[src/rtl/ram_loader_pkg.sv]
// ram_loader_pkg: shared RAM geometry and loader state encoding.
package ram_loader_pkg;
    localparam int ADDR_W = 6;
    localparam int DATA_W = 8;
    localparam int DEPTH  = 2 ** ADDR_W;
    typedef enum logic [1:0] {
        IDLE   = 2'd0,
        WRITE  = 2'd1,
        VERIFY = 2'd2,
        DONE   = 2'd3
    } state_t;
endpackage

[src/rtl/ram_loader_if.sv]
// ram_loader_if: byte stream handshake plus single-port RAM bus seen by the loader.
interface ram_loader_if;
    import ram_loader_pkg::*;
    logic [DATA_W-1:0] in_data;
    logic              in_valid;
    logic              in_ready;
    logic [DATA_W-1:0] ram_data;
    logic [ADDR_W-1:0] ram_addr;
    logic              ram_we;
    logic [DATA_W-1:0] ram_q;
    modport master (
        input  in_data, in_valid, ram_q,
        output in_ready, ram_data, ram_addr, ram_we
    );
    modport slave (
        output in_data, in_valid, ram_q,
        input  in_ready, ram_data, ram_addr, ram_we
    );
endinterface

[src/rtl/ram_loader_addr_seq.sv]
// ram_loader_addr_seq: address pointer and remaining-count pair with load and wrapping step.
module ram_loader_addr_seq
    import ram_loader_pkg::*;
(
    input  logic              clk,
    input  logic              rst,
    input  logic              load,
    input  logic              step,
    input  logic [ADDR_W-1:0] load_ptr,
    input  logic [ADDR_W:0]   load_cnt,
    output logic [ADDR_W-1:0] ptr,
    output logic              last
);
    logic [ADDR_W:0] cnt;
    always_ff @(posedge clk) begin
        if (rst) begin
            ptr <= '0;
            cnt <= '0;
        end else if (load) begin
            ptr <= load_ptr;
            cnt <= load_cnt;
        end else if (step) begin
            ptr <= ptr + ADDR_W'(1);
            cnt <= cnt - (ADDR_W+1)'(1);
        end
    end
    assign last = cnt == (ADDR_W+1)'(1);
endmodule

[src/rtl/ram_loader.sv]
// ram_loader: streams bytes into consecutive RAM addresses, then re-reads them and compares XOR checksums.
module ram_loader
    import ram_loader_pkg::*;
(
    input  logic              clk,
    input  logic              rst,
    input  logic              start,
    input  logic [ADDR_W-1:0] base_addr,
    input  logic [ADDR_W:0]   length,
    ram_loader_if.master      bus,
    output logic              busy,
    output logic              done,
    output logic              error,
    output logic [DATA_W-1:0] checksum
);
    state_t            state, state_nx;
    logic [ADDR_W-1:0] base_r, ptr, load_ptr;
    logic [ADDR_W:0]   len_r, load_cnt;
    logic [DATA_W-1:0] wr_xor, rd_xor;
    logic              accept, xfer, load, step, last, bad_len;

    assign accept   = state == IDLE && start;
    assign bad_len  = length == '0 || length > (ADDR_W+1)'(DEPTH);
    assign xfer     = state == WRITE && bus.in_valid;
    assign load     = accept || (xfer && last);
    assign step     = xfer || state == VERIFY;
    assign load_ptr = accept ? base_addr : base_r;
    assign load_cnt = accept ? length : len_r;

    ram_loader_addr_seq u_seq (
        .clk      (clk),
        .rst      (rst),
        .load     (load),
        .step     (step),
        .load_ptr (load_ptr),
        .load_cnt (load_cnt),
        .ptr      (ptr),
        .last     (last)
    );

    always_ff @(posedge clk) state <= rst ? IDLE : state_nx;

    always_comb begin
        state_nx = state;
        unique case (state)
            IDLE:    state_nx = start ? (bad_len ? DONE : WRITE) : IDLE;
            WRITE:   state_nx = (xfer && last) ? VERIFY : WRITE;
            VERIFY:  state_nx = last ? DONE : VERIFY;
            default: state_nx = IDLE;
        endcase
    end

    // The write enable is gated by rst so a reset edge mid-WRITE never commits a byte.
    assign busy         = state == WRITE || state == VERIFY;
    assign done         = state == DONE;
    assign bus.in_ready = state == WRITE;
    assign bus.ram_we   = xfer && !rst;
    assign bus.ram_addr = busy ? ptr : '0;
    assign bus.ram_data = state == WRITE ? bus.in_data : '0;

    always_ff @(posedge clk) begin
        if (rst) begin
            base_r   <= '0;
            len_r    <= '0;
            wr_xor   <= '0;
            rd_xor   <= '0;
            error    <= 1'b0;
            checksum <= '0;
        end else begin
            if (accept) begin
                base_r   <= base_addr;
                len_r    <= length;
                wr_xor   <= '0;
                rd_xor   <= '0;
                checksum <= '0;
                error    <= length > (ADDR_W+1)'(DEPTH);
            end
            if (xfer) wr_xor <= wr_xor ^ bus.in_data;
            if (state == VERIFY) rd_xor <= rd_xor ^ bus.ram_q;
            if (state == DONE) begin
                error    <= error | (wr_xor != rd_xor);
                checksum <= wr_xor;
            end
        end
    end
endmodule

[src/flat_wrapper.sv]
// flat-port wrapper written by rule: the top's interface ports become plain ports
module ram_loader_flat import ram_loader_pkg::*;
  (clk, rst, start, base_addr, length, busy, done, error, checksum, bus_in_data, bus_in_valid, bus_ram_q, bus_in_ready, bus_ram_data, bus_ram_addr, bus_ram_we);
  ram_loader_if bus_i ();
  input  logic clk;
  input  logic rst;
  input  logic start;
  input  logic [ADDR_W-1:0] base_addr;
  input  logic [ADDR_W:0] length;
  output logic busy;
  output logic done;
  output logic error;
  output logic [DATA_W-1:0] checksum;
  input wire logic [$bits(bus_i.in_data)-1:0] bus_in_data;
  input wire logic [$bits(bus_i.in_valid)-1:0] bus_in_valid;
  input wire logic [$bits(bus_i.ram_q)-1:0] bus_ram_q;
  output wire logic [$bits(bus_i.in_ready)-1:0] bus_in_ready;
  output wire logic [$bits(bus_i.ram_data)-1:0] bus_ram_data;
  output wire logic [$bits(bus_i.ram_addr)-1:0] bus_ram_addr;
  output wire logic [$bits(bus_i.ram_we)-1:0] bus_ram_we;
  assign bus_i.in_data = bus_in_data;
  assign bus_i.in_valid = bus_in_valid;
  assign bus_i.ram_q = bus_ram_q;
  assign bus_in_ready = bus_i.in_ready;
  assign bus_ram_data = bus_i.ram_data;
  assign bus_ram_addr = bus_i.ram_addr;
  assign bus_ram_we = bus_i.ram_we;
  ram_loader u_core (.clk(clk), .rst(rst), .start(start), .base_addr(base_addr), .length(length), .bus(bus_i), .busy(busy), .done(done), .error(error), .checksum(checksum));
endmodule
[config.mk]
export PLATFORM = asap7
export DESIGN_NAME = ram_loader_flat
export DESIGN_NICKNAME = d
export VERILOG_FILES = /design/src/rtl/ram_loader_pkg.sv /design/src/rtl/ram_loader_if.sv /design/src/rtl/ram_loader_addr_seq.sv /design/src/rtl/ram_loader.sv /design/src/flat_wrapper.sv
export SDC_FILE = /design/constraint.sdc
export NUM_CORES = 1
export LEC_CHECK = 0
export ABC_AREA = 1
export BUFFER_PORTS_ARGS = -buffer_cell BUFx2_ASAP7_75t_R
export CAP_MARGIN = 20
export CORE_UTILIZATION = 57
export CORNER = BC
export DETAILED_ROUTE_END_ITERATION = 12
export PLACE_DENSITY = 0.93
export SYNTH_ARGS = -nofsm -noshare
export SYNTH_HDL_FRONTEND = slang
export SYNTH_SLANG_ARGS = --single-unit
[constraint.sdc]
# times in ps, capacitances in fF
create_clock -name clk -period 224 [get_ports clk]
set_input_delay 22.4 -clock clk [delete_from_list [all_inputs] [get_ports clk]]
set_output_delay 22.4 -clock clk [all_outputs]
set_load 2 [all_outputs]
[asap7_excerpts/config.mk]
# Some lines of asap7/config.mk
# A value set with ?= is a default, which the design's own settings replace.
export DONT_USE_CELLS          = *x1p*_ASAP7* *xp*_ASAP7*
export DONT_USE_CELLS          += SDF* ICG*
export IO_PLACER_H             ?= M4
export IO_PLACER_V             ?= M5
export MIN_ROUTING_LAYER       ?= M2
export MIN_CLK_ROUTING_LAYER   ?= M4
export MAX_ROUTING_LAYER       ?= M7
[asap7_excerpts/tech.lef]
# Some lines of asap7/lef/asap7_tech_1x_201209.lef
LAYER M1
  TYPE ROUTING ;
  DIRECTION VERTICAL ;
  PITCH 0.036 ;
  WIDTH 0.018 ;
END M1
LAYER M2
  TYPE ROUTING ;
  DIRECTION HORIZONTAL ;
  WIDTH 0.018 ;
  PITCH 0.045 0.036 ;
END M2
LAYER M3
  TYPE ROUTING ;
  DIRECTION VERTICAL ;
  PITCH 0.036 ;
  WIDTH 0.018 ;
END M3
LAYER M4
  TYPE ROUTING ;
  DIRECTION HORIZONTAL ;
  PITCH 0.048 ;
  WIDTH 0.024 ;
END M4
LAYER M5
  TYPE ROUTING ;
  DIRECTION VERTICAL ;
  PITCH 0.048 ;
  WIDTH 0.024 ;
END M5
LAYER M6
  TYPE ROUTING ;
  DIRECTION HORIZONTAL ;
  PITCH 0.064 ;
  WIDTH 0.032 ;
END M6
LAYER M7
  TYPE ROUTING ;
  DIRECTION VERTICAL ;
  PITCH 0.064 ;
  WIDTH 0.032 ;
  TYPE ROUTING ;
  DIRECTION VERTICAL ;
END M7
# Some lines of asap7/lef/asap7sc7p5t_28_R_1x_220121a.lef
SITE asap7sc7p5t
  CLASS CORE ;
  SIZE 0.054 BY 0.270 ;
END asap7sc7p5t
[asap7_excerpts/setRC.tcl]
# Some lines of asap7/setRC.tcl
# kohm/um and fF/um, for estimates until the routed wires are extracted.
set_layer_rc -layer M2 -resistance 4.62311E-02 -capacitance 1.84542E-01
set_layer_rc -layer M3 -resistance 3.63251E-02 -capacitance 1.53955E-01
set_layer_rc -layer M4 -resistance 2.03083E-02 -capacitance 1.89434E-01
set_layer_rc -layer M5 -resistance 1.93005E-02 -capacitance 1.71593E-01
set_layer_rc -layer M6 -resistance 1.18619E-02 -capacitance 1.76146E-01
set_layer_rc -layer M7 -resistance 1.25311E-02 -capacitance 1.47030E-01
set_wire_rc -signal -resistance 3.23151E-02 -capacitance 1.73323E-01
set_wire_rc -clock -resistance 5.13971E-02 -capacitance 1.44549E-01
[asap7_excerpts/cells.lib]
/* Parts of the Liberty data used for synthesis and timing (excerpt, values as in the source). It
   holds, for a selection of cell families, the type with the most total area after synthesis of the
   first run. It also covers part of the worst setup path after layout of the first run. Some of
   that path's arcs have their delay table, with only the index points near the path's slews and
   loads. Units and nominal conditions, the same in each file, are given once. Other cells,
   attributes and tables are omitted. */
/* asap7/lib/NLDM/asap7sc7p5t_AO_RVT_FF_nldm_211120.lib.gz */
library (asap7sc7p5t_AO_RVT_FF_nldm_211120) {
  delay_model : table_lookup;
  capacitive_load_unit (1,ff);
  leakage_power_unit : "1pW";
  time_unit : "1ps";
  voltage_unit : "1V";
  nom_temperature : 0;
  nom_voltage : 0.77;
  operating_conditions (PVT_0P77V_0C) {
    process : 1;
    temperature : 0;
    voltage : 0.77;
  }
  cell (AOI21x1_ASAP7_75t_R) {
    area : 0.11664;
    leakage_power () {
      value : 80.7926;
    }
    pin (Y) {
      direction : output;
      function : "(!A1 * !B) + (!A2 * !B)";
    }
    pin (A1) {
      direction : input;
      capacitance : 1.23979;
    }
    pin (A2) {
      direction : input;
      capacitance : 1.08977;
    }
    pin (B) {
      direction : input;
      capacitance : 1.24162;
    }
  }
}
/* asap7/lib/NLDM/asap7sc7p5t_INVBUF_RVT_FF_nldm_220122.lib.gz */
library (asap7sc7p5t_INVBUF_RVT_FF_nldm_211120) {
  lu_table_template (delay_template_7x7_x1) {
    variable_1 : input_net_transition;
    variable_2 : total_output_net_capacitance;
  }
  cell (BUFx2_ASAP7_75t_R) {
    area : 0.0729;
    pin (Y) {
      direction : output;
      function : "A";
      timing () {
        related_pin : "A";
        timing_sense : positive_unate;
        timing_type : combinational;
        cell_fall (delay_template_7x7_x1) {
          index_1 ("5, 10");
          index_2 ("1.44, 2.88, 5.76");
          values ( \
            "13.3951, 15.6055, 19.421", \
            "15.033, 17.2451, 21.0313" \
          );
        }
      }
    }
    pin (A) {
      direction : input;
      capacitance : 0.577042;
    }
  }
  cell (INVx6_ASAP7_75t_R) {
    area : 0.11664;
    pin (Y) {
      direction : output;
      function : "!A";
      timing () {
        related_pin : "A";
        timing_sense : negative_unate;
        timing_type : combinational;
        cell_fall (delay_template_7x7_x1) {
          index_1 ("20, 40, 80");
          index_2 ("5.76, 11.52");
          values ( \
            "8.30547, 11.6861", \
            "10.4255, 14.952", \
            "12.9599, 18.9904" \
          );
        }
      }
    }
    pin (A) {
      direction : input;
      capacitance : 3.86653;
    }
  }
}
/* asap7/lib/NLDM/asap7sc7p5t_OA_RVT_FF_nldm_211120.lib.gz */
library (asap7sc7p5t_OA_RVT_FF_nldm_211120) {
  cell (OAI21x1_ASAP7_75t_R) {
    area : 0.11664;
    leakage_power () {
      value : 91.5746;
    }
    pin (Y) {
      direction : output;
      function : "(!A1 * !A2) + (!B)";
    }
    pin (A1) {
      direction : input;
      capacitance : 1.23921;
    }
    pin (A2) {
      direction : input;
      capacitance : 1.07892;
    }
    pin (B) {
      direction : input;
      capacitance : 1.37889;
    }
  }
}
/* asap7/lib/NLDM/asap7sc7p5t_SIMPLE_RVT_FF_nldm_211120.lib.gz */
library (asap7sc7p5t_SIMPLE_RVT_FF_nldm_250407) {
  lu_table_template (delay_template_7x7) {
    variable_1 : input_net_transition;
    variable_2 : total_output_net_capacitance;
  }
  cell (AND2x2_ASAP7_75t_R) {
    area : 0.08748;
    pin (Y) {
      direction : output;
      function : "(A * B)";
      timing () {
        related_pin : "A";
        timing_sense : positive_unate;
        timing_type : combinational;
        cell_fall (delay_template_7x7) {
          index_1 ("10, 20");
          index_2 ("1.44, 2.88");
          values ( \
            "16.4898, 18.7461", \
            "19.8157, 22.0731" \
          );
        }
      }
    }
    pin (A) {
      direction : input;
      capacitance : 0.565527;
    }
    pin (B) {
      direction : input;
      capacitance : 0.577011;
    }
  }
  cell (NAND2x2_ASAP7_75t_R) {
    area : 0.1458;
    pin (Y) {
      direction : output;
      function : "(!A) + (!B)";
      timing () {
        related_pin : "B";
        timing_sense : negative_unate;
        timing_type : combinational;
        cell_rise (delay_template_7x7) {
          index_1 ("5, 10, 20, 40");
          index_2 ("1.44, 2.88");
          values ( \
            "6.34255, 8.44249", \
            "7.92297, 10.0419", \
            "10.1703, 12.9648", \
            "13.4707, 17.103" \
          );
        }
      }
    }
    pin (A) {
      direction : input;
      capacitance : 2.09909;
    }
    pin (B) {
      direction : input;
      capacitance : 2.22176;
    }
  }
  cell (NOR2x1_ASAP7_75t_R) {
    area : 0.08748;
    cell_leakage_power : 45.8729;
    leakage_power () {
      value : 45.8729;
    }
    pin (Y) {
      direction : output;
      function : "(!A * !B)";
    }
    pin (A) {
      direction : input;
      capacitance : 1.08944;
    }
    pin (B) {
      direction : input;
      capacitance : 1.10419;
    }
  }
  cell (OR2x6_ASAP7_75t_R) {
    area : 0.17496;
    pin (Y) {
      direction : output;
      function : "(A) + (B)";
      timing () {
        related_pin : "B";
        timing_sense : positive_unate;
        timing_type : combinational;
        cell_fall (delay_template_7x7) {
          index_1 ("5, 10");
          index_2 ("2.88, 5.76, 11.52");
          values ( \
            "18.3755, 20.3946, 23.6763", \
            "19.5842, 21.6025, 24.8864" \
          );
        }
      }
    }
    pin (A) {
      direction : input;
      capacitance : 1.11296;
    }
    pin (B) {
      direction : input;
      capacitance : 1.10821;
    }
  }
}
/* asap7/lib/NLDM/asap7sc7p5t_SEQ_RVT_FF_nldm_220123.lib */
library (asap7sc7p5t_SEQ_RVT_FF_nldm_220123) {
  lu_table_template (delay_template_7x7) {
    variable_1 : input_net_transition;
    variable_2 : total_output_net_capacitance;
  }
  cell (DFFHQNx1_ASAP7_75t_R) {
    area : 0.2916;
    leakage_power () {
      value : 150.698;
    }
    pin (QN) {
      direction : output;
      function : "IQN";
    }
    pin (CLK) {
      direction : input;
      capacitance : 0.52201;
    }
    pin (D) {
      direction : input;
      capacitance : 0.62135;
    }
    ff (IQN,IQNN) {
      clocked_on : "CLK";
      next_state : "!D";
    }
  }
  cell (DFFHQNx2_ASAP7_75t_R) {
    area : 0.30618;
    pin (QN) {
      direction : output;
      function : "IQN";
      timing () {
        related_pin : "CLK";
        timing_sense : non_unate;
        timing_type : rising_edge;
        cell_rise (delay_template_7x7) {
          index_1 ("10, 20, 40");
          index_2 ("2.88, 5.76");
          values ( \
            "44.7913, 50.9558", \
            "47.3786, 53.5183", \
            "51.1412, 57.2802" \
          );
        }
      }
    }
    pin (CLK) {
      direction : input;
      capacitance : 0.521959;
    }
    pin (D) {
      direction : input;
      capacitance : 0.621553;
    }
    ff (IQN,IQNN) {
      clocked_on : "CLK";
      next_state : "!D";
    }
  }
}
# After elaboration in Yosys (flattened, before gate mapping)
# Cells that the tools add are included.
classes:
  n_mux: 19
  order_cmp: 1
  n_bitwise: 3
  add_sub_neg: 2
  n_eq_ne: 5
  n_reduce_logical: 15
op_table:
  columns: ["cell", "count"]
  rows:
  - ["8-bit two-way mux", 5]
  - ["6-bit two-way mux", 4]
  - ["7-bit two-way mux", 3]
  - ["8-bit bitwise XOR", 2]
  - ["8-bit inequality test", 1]
  - ["2-bit nonzero test", 4]
  - ["7-bit by 1-bit == test with 1-bit output (second input constant)", 1]
  - ["7-bit > comparator (second input constant)", 1]
  - ["7-bit logical NOT", 1]
  - ["7-bit by 1-bit subtractor with 7-bit output (second input constant)", 1]
  - ["6-bit by 1-bit adder with 6-bit output (second input constant)", 1]
  - ["2-bit two-way mux", 3]
  - ["2-bit one-hot mux with 3 select lines", 1]
  - ["2-bit == test (second input constant)", 2]
  - ["1-bit logical AND", 4]
  - ["1-bit logical OR", 4]
  - ["1-bit two-way mux", 3]
  - ["2-bit by 1-bit == test with 1-bit output (second input constant)", 1]
  - ["2-bit logical NOT", 1]
  - ["1-bit logical NOT", 1]
  - ["1-bit bitwise OR", 1]
totals:
  output_inout_bits: 27
  inputBits: 33
  regBits: 53
  elab_cells: 54

# Logic depth before layout (Yosys ltp)
# Gate-level depths: netlist of the first run.
logic_depth:
  depth_word: 5
  mapped_depth: 10
  ltp_nobuf: 8

# By module
# A second synthesis of the first run with hierarchy kept.
hier_totals:
  hier_cells: 353
  area_unflattened_um2: 44.731
by_module_without_submodules:
  columns: ["module", "seq_area_each_um2", "area_per_inst_um2", "instances", "cells_each"]
  rows:
  - ["ram_loader", 11.664, 31.653, 1, 253]
  - ["ram_loader_addr_seq", 3.791, 13.078, 1, 100]

# Worst setup path before layout of the first run
# OpenSTA, ideal clock, no wires.
synth_timing:
  path_type: "register to output"
  startpoint: "reg u_core.state[1]"
  endpoint: "out bus_ram_addr[0]"
  path_slack_ps: 30.0
  path_buffers: 2
  stages_incl_launch_ff: 8
  required_time_ps: 201.6
  arrival_ps: 171.6
  cell_sequence: "DFFHQNx1 > BUFx6f > INVx6 > NAND2x1 > INVx2 > OR2x2 > BUFx2 > AND2x2"
synth_via:
  elab_chain_cells: 3
  elab_cells_between_ends: 4
  cone_classes: "eq/ne: 2; mux: 1; reduce/logical: 1"
synth_rtl:
  columns: ["element", "line_no", "text"]
  rows:
  - ["from (decl)", "ram_loader.sv:16", "state_t state, state_nx;"]
  - ["from (signal assigned)", "ram_loader.sv:41", "always_ff @(posedge clk) state <= rst ? IDLE : state_nx;"]
  - ["2-bit by 1-bit == test with 1-bit output or 2-bit == test (tied branches)", "ram_loader.sv:54", "assign busy = state == WRITE || state == VERIFY;"]
  - ["1-bit logical OR (*)", "ram_loader.sv:54", null]
  - ["net busy", "flat_wrapper.sv:10", "output logic busy;"]
  - ["6-bit two-way mux (*)", "ram_loader.sv:58", "assign bus.ram_addr = busy ? ptr : '0;"]
  - ["to (decl)", "flat_wrapper.sv:19", "output wire logic [$bits(bus_i.ram_addr)-1:0] bus_ram_addr;"]
# The timed path passes the listed nets; every way through them passes the cells marked *.

# Final worst setup path of the first run
layout_timing:
  startpoint: "reg u_core.state[1]"
  endpoint: "out bus_ram_addr[2]"
layout_via:
  elab_chain_cells: 3
  elab_cells_between_ends: 4
  cone_classes: "eq/ne: 2; mux: 1; reduce/logical: 1"
layout_rtl:
  columns: ["element", "line_no"]
  rows:
  - ["2-bit by 1-bit == test with 1-bit output or 2-bit == test (tied branches)", "ram_loader.sv:54"]
  - ["1-bit logical OR (*)", "ram_loader.sv:54"]
  - ["6-bit two-way mux (*)", "ram_loader.sv:58"]
# Every way passes the cells marked *; elsewhere a longest branch is shown, timed or not.

# Use of the excerpt's cells after synthesis of the first run
synth_cells_by_type:
  columns: ["cell_type", "count", "area_um2"]
  rows:
  - ["DFFHQNx1", 53, 15.455]
  - ["NOR2x1", 36, 3.149]
  - ["AOI21x1", 26, 3.033]
  - ["OAI21x1", 26, 3.033]
  - ["AND2x2", 19, 1.662]
  - ["BUFx2", 12, 0.875]
  - ["NAND2x2", 1, 0.146]
  - ["INVx6", 1, 0.117]
  - ["types not in the excerpt (20)", 192, 17.933]
  - ["total", 366, 45.402]

# Cell delays on the worst setup path of the routed design of the first run
# With extracted wires. A load is pins plus wire; the timer also models wire resistance, so a delay can differ from the table's value at that load.
layout_launch:
  path_type: "register to output"
  launch_clk_at_ps: 41.4
layout_arcs:
  columns: ["cell_type", "arc", "edge_in_out", "input_wire_delay_ps", "input_slew_ps", "fanout", "load_fF", "arc_delay_ps", "out_arrival_ps"]
  rows:
  - ["DFFHQNx2", "CLK -> QN", "rise -> rise", 0.0, 34.7, 2, 4.73, 53.9, 95.3]
  - ["INVx6", "A -> Y", "rise -> fall", 0.4, 26.9, 6, 7.04, 9.5, 105.2]
  - ["NAND2x2", "B -> Y", "fall -> rise", 0.9, 13.3, 2, 2.20, 9.9, 116.0]
  - ["BUFx6f", "A -> Y", "rise -> rise", 0.1, 14.9, 7, 8.06, 16.7, 132.8]
  - ["INVx2", "A -> Y", "rise -> fall", 0.6, 12.0, 2, 1.89, 6.5, 139.9]
  - ["OR2x6", "B -> Y", "fall -> fall", 0.1, 7.9, 7, 5.06, 20.2, 160.2]
  - ["AND2x2", "A -> Y", "fall -> fall", 1.0, 11.2, 1, 0.77, 15.8, 177.1]
  - ["BUFx2", "A -> Y", "fall -> fall", 0.1, 6.0, 1, 2.26, 14.9, 192.1]
layout_path_end:
  arrival_ps: 192.3
  required_time_ps: 201.6
  path_slack_ps: 9.3

==> results of run 1 <==
-- synth_stat cells --
cell type,n
OAI22x1,2
INVx3,1
BUFx3,5
BUFx2,12
NAND3x1,15
NAND3x2,1
OR3x1,1
INVx2,1
NOR3x1,2
BUFx6f,3
XNOR2x2,1
AND2x2,19
INVx6,1
NAND2x1,31
AND3x1,30
XOR2x2,11
OR4x1,5
OA21x2,3
AO21x1,28
OAI21x1,26
OR2x2,1
AO32x1,8
AOI21x1,26
DFFHQNx1,53
NOR2x1,36
NAND2x2,1
INVx1,42
NOR2x2,1
-- area by class of cell --
| cell class | count | area, sq um | area share |
|---|---|---|---|
| timing repair buffer | 98 | 7.79 | 0.143 |
| sequential | 53 | 15.5 | 0.285 |
| multi-input combinational | 248 | 26.3 | 0.484 |
| inverter | 45 | 2.08 | 0.0384 |
| tap | 64 | 1.87 | 0.0344 |
| clock buffer | 7 | 0.714 | 0.0132 |
| clock inverter | 1 | 0.102 | 0.00188 |
-- cell families after synthesis --
kind of cell	count (synthesis)	share of synthesized area
buffers and inverters	65	0.0845
AND/OR/NAND/NOR	143	0.311
AO/OA/AOI/OAI	93	0.221
flip-flops	53	0.340
XOR/XNOR	12	0.0424
-- sequential cells by signal (all words and copies together) (netlist names) --
register	flops
u_core.error	1
u_core.len_r	7
u_core.rd_xor	8
u_core.state	2
u_core.wr_xor	8
u_core.u_seq.cnt	7
u_core.base_r	6
u_core.u_seq.ptr	6
u_core.checksum	8
-- worst max-delay path by stage --
stage / endpoint / cells past startpoint
2_1_floorplan: bus_ram_addr[0] / 7
3_3_place_gp: u_core.u_seq.ptr[0] / 6
3_5_place_dp: u_core.u_seq.ptr[0] / 6
4_1_cts: bus_ram_addr[2] / 7
5_1_grt: bus_ram_addr[1] / 7
6_report: bus_ram_addr[2] / 7
-- worst min-delay path, delay by kind of cell --
family,cells,cell delay [ps]
AND/OR/NAND/NOR,2,14
buffers and inverters,1,11
AO/OA/AOI/OAI,1,13
-- cell usage in the layout (no fill, tap or decap) --
cell	n
BUFx12	1
OAI21x1	26
XNOR2x2	1
OR4x1	5
OR3x1	1
AOI21x1	26
INVx3	1
NAND3x1	15
AND2x2	19
AND3x1	30
NOR2x2	1
BUFx6f	6
BUFx3	11
DFFHQNx1	51
NAND2x2	2
OR2x6	1
NAND3x2	1
AO21x1	28
BUFx4f	2
NOR3x1	2
NAND2x1	30
AO32x1	8
INVx6	1
INVx2	1
NOR2x1	36
OA21x2	3
OAI22x1	2
XOR2x2	11
BUFx2	85
DFFHQNx2	2
INVx1	42
INVx5	1
-- timing repair --
action | in CTS | in global routing
hold buffers | 17 | 4
endpoints found under the hold margin | 17 | 4
endpoints found under the setup margin | 7 | 14
gates cloned | 0 | 0
resized for setup | 4 | 5
setup buffers | 1 | 4
-- power breakdown --
group	switching, mW	total (mW)	internal, mW
Combinational	0.254	0.450	0.195
Clock	0.120	0.196	0.0763
Sequential	0.0300	0.443	0.413
Total	0.404	1.09	0.684
-- metal layers --
| layer | up-vias | routed length (um) |
|---|---|---|
| M7 | - | 0 |
| M6 | 0 | 0 |
| M5 | 0 | 31 |
| M4 | 32 | 67 |
| M3 | 174 | 474 |
| M2 | 1777 | 310 |
| M1 | 1371 | - |
==> results.json, run 1 <==
{
  "outcome": "complete, no violations",
  "synth_top_area_frac": 0.340,
  "path_buf_inv": 4,
  "power_per_cell_area_mw_per_mm2": 20100,
  "final_cells": 516,
  "mappedNetlistNets": 399,
  "placer_congestion": 0.541,
  "horizontal_die_dimension_um": 10.9,
  "period_minus_slack_ps": 215,
  "timing.critical_path.arrival_ps": 192,
  "sinks_on_clock_net": 53,
  "crit-reg2reg-capture": "u_core.u_seq.ptr[0]",
  "hold_viol": 0,
  "criticalPathCategory": "flop to primary output",
  "use_m4": 0.0216,
  "ios": 60,
  "firstDrtPassIters": 4,
  "cpMaxStageDelayCell": "DFFHQNx2",
  "slew_violations": 0,
  "synth_cells": 366,
  "h-tree-depth": 2,
  "timing.critical_path.from": "u_core.state[1]",
  "fin_nets": 484,
  "start_util": 0.593,
  "crit_required_ps": 202,
  "worstSkewPairLatency_ps": 44,
  "total_leakage_power_nw": 33.5,
  "hold_path_end": "u_core.base_r[4]",
  "cts_tree": "built",
  "hold-worst-slack_ps": 2.16,
  "dieArea_sq_um": 119,
  "fmax_mhz": 4660,
  "min_path_cells": 4,
  "synth-warning-count": 1,
  "worst_pin_slew_ps": 91.3,
  "routed-via-count": 3354,
  "grt.total_usage": 0.0914,
  "worstSetupStartpointType": "flop",
  "critPathCaptureType": "primary output",
  "detail_route.iter0.violations": 104,
  "post_synth_main_area_contributors": "DFFHQNx1, NOR2x1, AOI21x1",
  "drv_cap": 0,
  "syn2layout_area_growth_pct": 19.6,
  "final.setup.worst_slack_ps": 9.30,
  "first_pass_grt_wire_length_um": 1470,
  "yosys_register_bits": 53,
  "routing_layer_with_the_top_usage_in_global_route": "M3",
  "postRouteWirelength_um": 885,
  "mappedNetlistArea_sq_um": 45.4,
  "final_cell_area_sq_um": 54.3,
  "cts_buffers": 5,
  "remaining_drc_errors": 0,
  "detailed_place_hpwl_um": 684,
  "grt_setup_unrepaired": "false",
  "core_area_sq_um": 76.5,
  "register_to_register_setup_slack_ps": 10,
  "min-delay-start": "base_addr[4]",
  "grt_remaining_overflow": 0,
  "groute.layer.m2.usage": 0.189,
  "final-setup-viol-count": 0,
  "dp_cells": 482,
  "post_drt_via_cell_ratio": 6.50,
  "insertedDiodeCount": 0,
  "reg2reg_from": "u_core.state[1]",
  "power.total_mw": 1.09,
  "dpl-instance-area_sq_um": 51.1,
  "fin_tns_setup_ps": 0,
  "synthesis.area_per_instance_sq_um": 0.124,
  "peakVddDrop_mv": 6.62,
  "postRouteAntennaNets": 0,
  "numPortBuffers": 59,
  "critical_path_peak_fanout": 7,
  "relSlewSlack": 0.715,
  "utilization": 0.710,
  "hold_path.class": "input pin to flop",
  "clockRootBuffer": "BUFx2",
  "slowest_delay_ps": 54,
  "cell_type_with_the_largest_total_area_after_synthesis": "DFFHQNx1",
  "fp-row-count": 32,
  "clk_pin_slew_ps": 38,
  "final_layout_size_suffix_gt1_frac": 0.332,
  "reg2regPathDepth": 8,
  "clock_tree_skew_after_final_layout_ps": 5.50,
  "drt-wirelength-per-cell_um": 1.72,
  "cts-root-to-sink-buffers": 2,
  "grt_pass1_vias": 3356,
  "post_place_setup_slack_ps": 9.47,
  "synth_sequential_area_ratio": 0.340,
  "globalRoutem3Util": 0.204,
  "grt_max_degree": 27,
  "crit_path_cell_trace": "INVx6 -> NAND2x2 -> BUFx6f -> INVx2 -> OR2x6 -> AND2x2 -> BUFx2",
  "distinct_cell_type_count_of_the_synthesized_netlist": 28,
  "crit_family": "flip-flops",
  "finalCritPeriodShare": 0.958,
  "final.fill_count": 384,
  "fp.dieH_um": 10.9
}
(Power assumes the default switching activity.)
==> inputs of run 2 (changes only) <==
--- a/config.mk
+++ b/config.mk
@@ -7,3 +7,2 @@
 export LEC_CHECK = 0
-export ABC_AREA = 1
 export BUFFER_PORTS_ARGS = -buffer_cell BUFx2_ASAP7_75t_R
--- a/constraint.sdc
+++ b/constraint.sdc
@@ -4,2 +4,2 @@
 set_output_delay 22.4 -clock clk [all_outputs]
-set_load 2 [all_outputs]
+set_load 0.5 [all_outputs]
==> run 2 against run 1 <==
- critical path depth increased by 1
- utilization is 0.70 points lower
- flip-flop and latch count did not move
- hold slack is essentially flat
- combinational power decreased by 15%
- die area is 3.9% lower
- synthesized cell count is 8.7% lower
- wire length up 2.1%
- sequential share of layout area increased by 2.0 points
- critical endpoint is now u_core.u_seq.ptr[3]
==> results.json, run 2 <==
{
  "final_layout_size_suffix_gt1_frac": 0.477,
  "horizontal_die_dimension_um": 10.7,
  "firstDrtPassIters": 4,
  "detailed_place_hpwl_um": 665,
  "grt_remaining_overflow": 0,
  "hold_viol": 0,
  "mappedNetlistNets": 367,
  "criticalPathCategory": "flop to flop",
  "routed-via-count": 3314,
  "post_synth_main_area_contributors": "DFFHQNx1, XNOR2x2, AND3x1",
  "remaining_drc_errors": 0,
  "layout.cells.most_common_list": "BUFx2, DFFHQNx1, AND3x1",
  "hold-worst-slack_ps": 2.16,
  "synth_sequential_area_ratio": 0.357,
  "synthesis.area_per_instance_sq_um": 0.130,
  "final_cells": 467,
  "postRouteAntennaNets": 0,
  "peakVddDrop_mv": 5.24,
  "fin_nets": 437,
  "insertedDiodeCount": 0,
  "total_leakage_power_nw": 33.4,
  "drt-wirelength-per-cell_um": 1.94,
  "clock_tree_skew_after_final_layout_ps": 5.20,
  "ios": 60,
  "m3_wirelength_um": 448,
  "final.setup.worst_slack_ps": 6.18,
  "synth_cells": 334,
  "cts_tree": "built",
  "dieArea_sq_um": 115,
  "post_place_setup_slack_ps": 9.72,
  "cts-root-to-sink-buffers": 2,
  "start_util": 0.598,
  "distinct_cell_type_count_of_the_synthesized_netlist": 34,
  "fmax_mhz": 4590,
  "fp.dieH_um": 10.7,
  "crit_required_ps": 258,
  "grt_max_degree": 23,
  "core_area_sq_um": 72.3,
  "slew_violations": 0,
  "synth-warning-count": 1,
  "placer_congestion": 0.573,
  "yosys.cell_count.top_type": "DFFHQNx1",
  "worstSkewPairLatency_ps": 44,
  "dp_cells": 448,
  "grt_setup_unrepaired": "false",
  "syn2layout_area_growth_pct": 17.5,
  "post_drt_via_cell_ratio": 7.10,
  "outcome": "complete, no violations",
  "period_minus_slack_ps": 218,
  "sinks_on_clock_net": 53,
  "utilization": 0.703,
  "fp-row-count": 31,
  "power.total_mw": 1.03,
  "postRouteWirelength_um": 904,
  "drv_cap": 0,
  "worst_pin_slew_ps": 64.6,
  "reg.largest.list": "u_core.checksum (8), u_core.rd_xor (8), u_core.wr_xor (8)",
  "synth_top_area_frac": 0.357,
  "final-setup-viol-count": 0,
  "relSlewSlack": 0.798,
  "yosys_most_used_dff": "DFFHQNx1",
  "detail_route.iter0.violations": 94,
  "dpl-instance-area_sq_um": 48.8,
  "critical_path_peak_fanout": 9,
  "fin_tns_setup_ps": 0,
  "grt.total_usage": 0.0964,
  "first_pass_grt_wire_length_um": 1420,
  "grt_pass1_vias": 3117,
  "synth_top_cells_by_count": "DFFHQNx1, AND3x1, NOR2x1, AND2x2, XNOR2x2",
  "wl_m4_um": 114,
  "critPathCaptureType": "flop",
  "h-tree-depth": 2,
  "final_cell_area_sq_um": 50.8,
  "clockRootBuffer": "BUFx2",
  "numPortBuffers": 59,
  "m2Wirelength_um": 304,
  "worstSetupStartpointType": "flop",
  "cell_type_with_the_largest_total_area_after_synthesis": "DFFHQNx1",
  "mappedNetlistArea_sq_um": 43.3,
  "power_per_cell_area_mw_per_mm2": 20300,
  "postSynth.asyncResetShare": 0,
  "mostFrequentLayoutCell": "BUFx2",
  "timing.critical_path.arrival_ps": 252,
  "cts_buffers": 5,
  "clk_pin_slew_ps": 38,
  "yosys_register_bits": 53,
  "finalCritPeriodShare": 0.972,
  "hold_path.class": "input pin to flop"
}
==> run 2: changes by cell type in the layout (fill, tap and decap cells not counted), sizes merged, moves of 11 or more <==
cell,delta
XOR2,-11
OAI21,-24
AOI21,-20
XNOR2,+24
BUF,-13
NAND3,-15
NAND2,-20
OA21,+15
INV,-20
OR3,+11
==> run 2: worst max-delay path, stage by stage (launching register included) <==
cell	delay, ps
DFFHQNx2	50
BUFx3	17
BUFx3	16
AND3x1	27
BUFx3	27
OR3x1	24
AOI21x1	10
AO221x1	17
AO32x1	19
==> run 2: cell type report <==
| class | instances | area (sq um) |
|---|---|---|
| Inverter | 25 | 1.11 |
| Clock inverter | 1 | 0.102 |
| Multi-Input combinational cell | 234 | 25.0 |
| Fill cell | 308 | 21.5 |
| Tap cell | 62 | 1.81 |
| Timing Repair Buffer | 85 | 6.62 |
| Clock buffer | 7 | 0.714 |
| Sequential cell | 53 | 15.5 |
==> run 2: final timing paths <==
check,start,to,slack [ps],depth (start not counted)
worst max-delay path,u_core.state[0],u_core.u_seq.ptr[3],6,8
worst min-delay path,base_addr[5],u_core.base_r[5],2,4
worst max register to register,u_core.state[0],u_core.u_seq.ptr[3],6,8
worst min register to register,u_core.len_r[1],u_core.len_r[1],42,1
==> run 2: report_power, final <==
| group | internal [mW] | switching (mW) | total, mW |
|---|---|---|---|
| logic | 0.200 | 0.184 | 0.384 |
| registers | 0.415 | 0.0336 | 0.449 |
| clock network | 0.0762 | 0.120 | 0.197 |
==> run 2: timing repair <==
action,4_1_cts,5_1_grt
resized for setup,3,3
endpoints found under the hold margin,3,0
setup buffers,5,3
pin swaps,0,1
hold buffers,3,0
endpoints found under the setup margin,7,8
==> run 2: logic make-up (layout without fill, tap and decap cells) <==
group,Yosys count,after routing,share of synthesized area
and+or+nand+nor,138,138,0.293
DFF,53,53,0.357
AOI/OAI and AO/OA,71,71,0.187
buffers and inverters,47,118,0.0694
xor gates and xnor gates,25,25,0.0927
==> run 2: per-layer routing <==
layer  global-route usage  part of all wire
M2                  0.214              0.34
M3                  0.198              0.50
M4                 0.0260              0.13
M5                 0.0281             0.041
M6                      0                 0
M7                      0                 0
==> inputs of run 3 (changes only) <==
CORE_UTILIZATION = 30   (was 57)
PLACE_DENSITY = 0.61   (was 0.93)
==> run 3 against run 2 <==
- die area rose by 71%
- sequential share of layout area fell by 0.22 points
- via count fell by 7.5%
- cell area rose by 0.63%
- critical path type is now flop to primary output
- critical endpoint is now bus_ram_addr[5]
- largest cell class unchanged
==> results.json, run 3 (synthesized netlist as in run 2, its figures left out) <==
{
  "outcome": "complete, no violations",
  "grt.total_usage": 0.0559,
  "sinks_on_clock_net": 53,
  "postRouteWirelength_um": 887,
  "cts_buffers": 5,
  "mostFrequentLayoutCell": "BUFx2",
  "fmax_mhz": 4680,
  "fp-row-count": 44,
  "timing.critical_path.arrival_ps": 191,
  "detail_route.iter0.violations": 75,
  "criticalPathCategory": "flop to primary output",
  "m2Wirelength_um": 371,
  "grt_max_degree": 23,
  "placer_congestion": 0.542,
  "routed-via-count": 3066,
  "dp_cells": 473,
  "cts-root-to-sink-buffers": 2,
  "fin_tns_setup_ps": 0,
  "cts_tree": "built",
  "relSlewSlack": 0.724,
  "utilization": 0.361,
  "start_util": 0.305,
  "crit_path_cell_trace": "BUFx3 -> INVx1 -> AND2x2 -> NOR2x2 -> NOR2x1 -> BUFx2",
  "core_area_sq_um": 142,
  "clk_pin_slew_ps": 23,
  "dpl-instance-area_sq_um": 49.5,
  "ios": 60,
  "remaining_drc_errors": 0,
  "worstSetupStartpointType": "flop",
  "post_drt_via_cell_ratio": 6.28,
  "fp.dieH_um": 14.0,
  "power_per_cell_area_mw_per_mm2": 19600,
  "clockRootBuffer": "BUFx4",
  "hold_path.class": "input pin to flop",
  "critical_path_peak_fanout": 11,
  "final_cell_area_sq_um": 51.1,
  "drv_cap": 0,
  "slew_violations": 0,
  "finalCritPeriodShare": 0.954,
  "hold_viol": 0,
  "grt_pass1_vias": 2923,
  "worst_pin_slew_ps": 88.4,
  "worstSkewPairLatency_ps": 44,
  "m3_wirelength_um": 414,
  "horizontal_die_dimension_um": 14.0,
  "postRouteAntennaNets": 0,
  "critPathCaptureType": "primary output",
  "detailed_place_hpwl_um": 686,
  "first_pass_grt_wire_length_um": 1420,
  "clock_tree_skew_after_final_layout_ps": 2.98,
  "h-tree-depth": 2,
  "wl_m4_um": 74,
  "firstDrtPassIters": 4,
  "crit_required_ps": 202,
  "numPortBuffers": 59,
  "fin_nets": 433,
  "peakVddDrop_mv": 4.33,
  "drt-wirelength-per-cell_um": 1.82,
  "path_buf_inv": 3,
  "crit_family": "flip-flops",
  "hold-worst-slack_ps": 1.79,
  "dieArea_sq_um": 196,
  "layout.cells.most_common_list": "BUFx2, DFFHQNx1, AND3x1",
  "period_minus_slack_ps": 214,
  "insertedDiodeCount": 0,
  "grt_remaining_overflow": 0,
  "final-setup-viol-count": 0,
  "total_leakage_power_nw": 32.9,
  "cpMaxStageDelayCell": "DFFHQNx2",
  "final_layout_size_suffix_gt1_frac": 0.468,
  "grt_setup_unrepaired": "false",
  "syn2layout_area_growth_pct": 18.2,
  "final_cells": 488,
  "slowest_delay_ps": 50,
  "reg.largest.list": "u_core.checksum (8), u_core.rd_xor (8), u_core.wr_xor (8)"
}
[run 3: changes by cell type in the layout (fill, tap and decap cells not counted), sizes merged]
cell / previous run / this run
INV: 26 / 27
BUF: 92 / 86
[run 3: routing by layer]
layer | global-route usage | share of wire | vias up
M7 | 0 | 0 | -
M6 | 0 | 0 | 0
M5 | 0.0144 | 0.030 | 0
M4 | 0.0226 | 0.083 | 25
M3 | 0.108 | 0.47 | 139
M2 | 0.127 | 0.42 | 1636
M1 | - | - | 1266
[run 3: final timing paths]
check	startpoint	end	slack, ps	cells after the start
setup / recovery	u_core.state[1]	bus_ram_addr[5]	10	6
hold / removal	base_addr[5]	u_core.base_r[5]	2	4
setup reg to reg	u_core.u_seq.cnt[4]	u_core.u_seq.cnt[0]	13	5
hold reg to reg	u_core.len_r[1]	u_core.len_r[1]	42	1
[run 3: power breakdown]
part	total [mW]	internal, mW	switching [mW]
Clock	0.180	0.0611	0.119
Combinational	0.372	0.197	0.175
Sequential	0.450	0.414	0.0358
Total	1.00	0.672	0.330
[run 3: timing repair]
action,CTS,global route
hold endpoints to repair,3,0
gates resized for setup,8,0
setup endpoints to repair,7,7
setup buffers,1,4
pin swaps,1,0
hold buffers,3,0
[run 3: layout make-up]
type | count | area, sq um
Clock buffer | 5 | 0.510
Clock inverter | 2 | 0.190
Fill cell | 659 | 90.6
Inverter | 25 | 1.12
Multi-Input combinational cell | 234 | 24.9
Sequential cell | 53 | 15.5
Tap cell | 88 | 2.57
Timing Repair Buffer | 81 | 6.36
[run 3: worst min-delay path, cell delays in order]
cell and delay (ps):
BUFx2 11, NOR2x1 7, AO21x1 12, NOR2x1 7
[run 3: through the flow]
stage | power (mW) | worst slack [ps]
2_1_floorplan | 0.767 | 33.1
3_3_place_gp | 0.821 | 13.9
3_5_place_dp | 0.822 | 11.5
4_1_cts | 1.00 | 1.41
5_1_grt | 1.04 | 0.617
6_report | 1.00 | 10.4
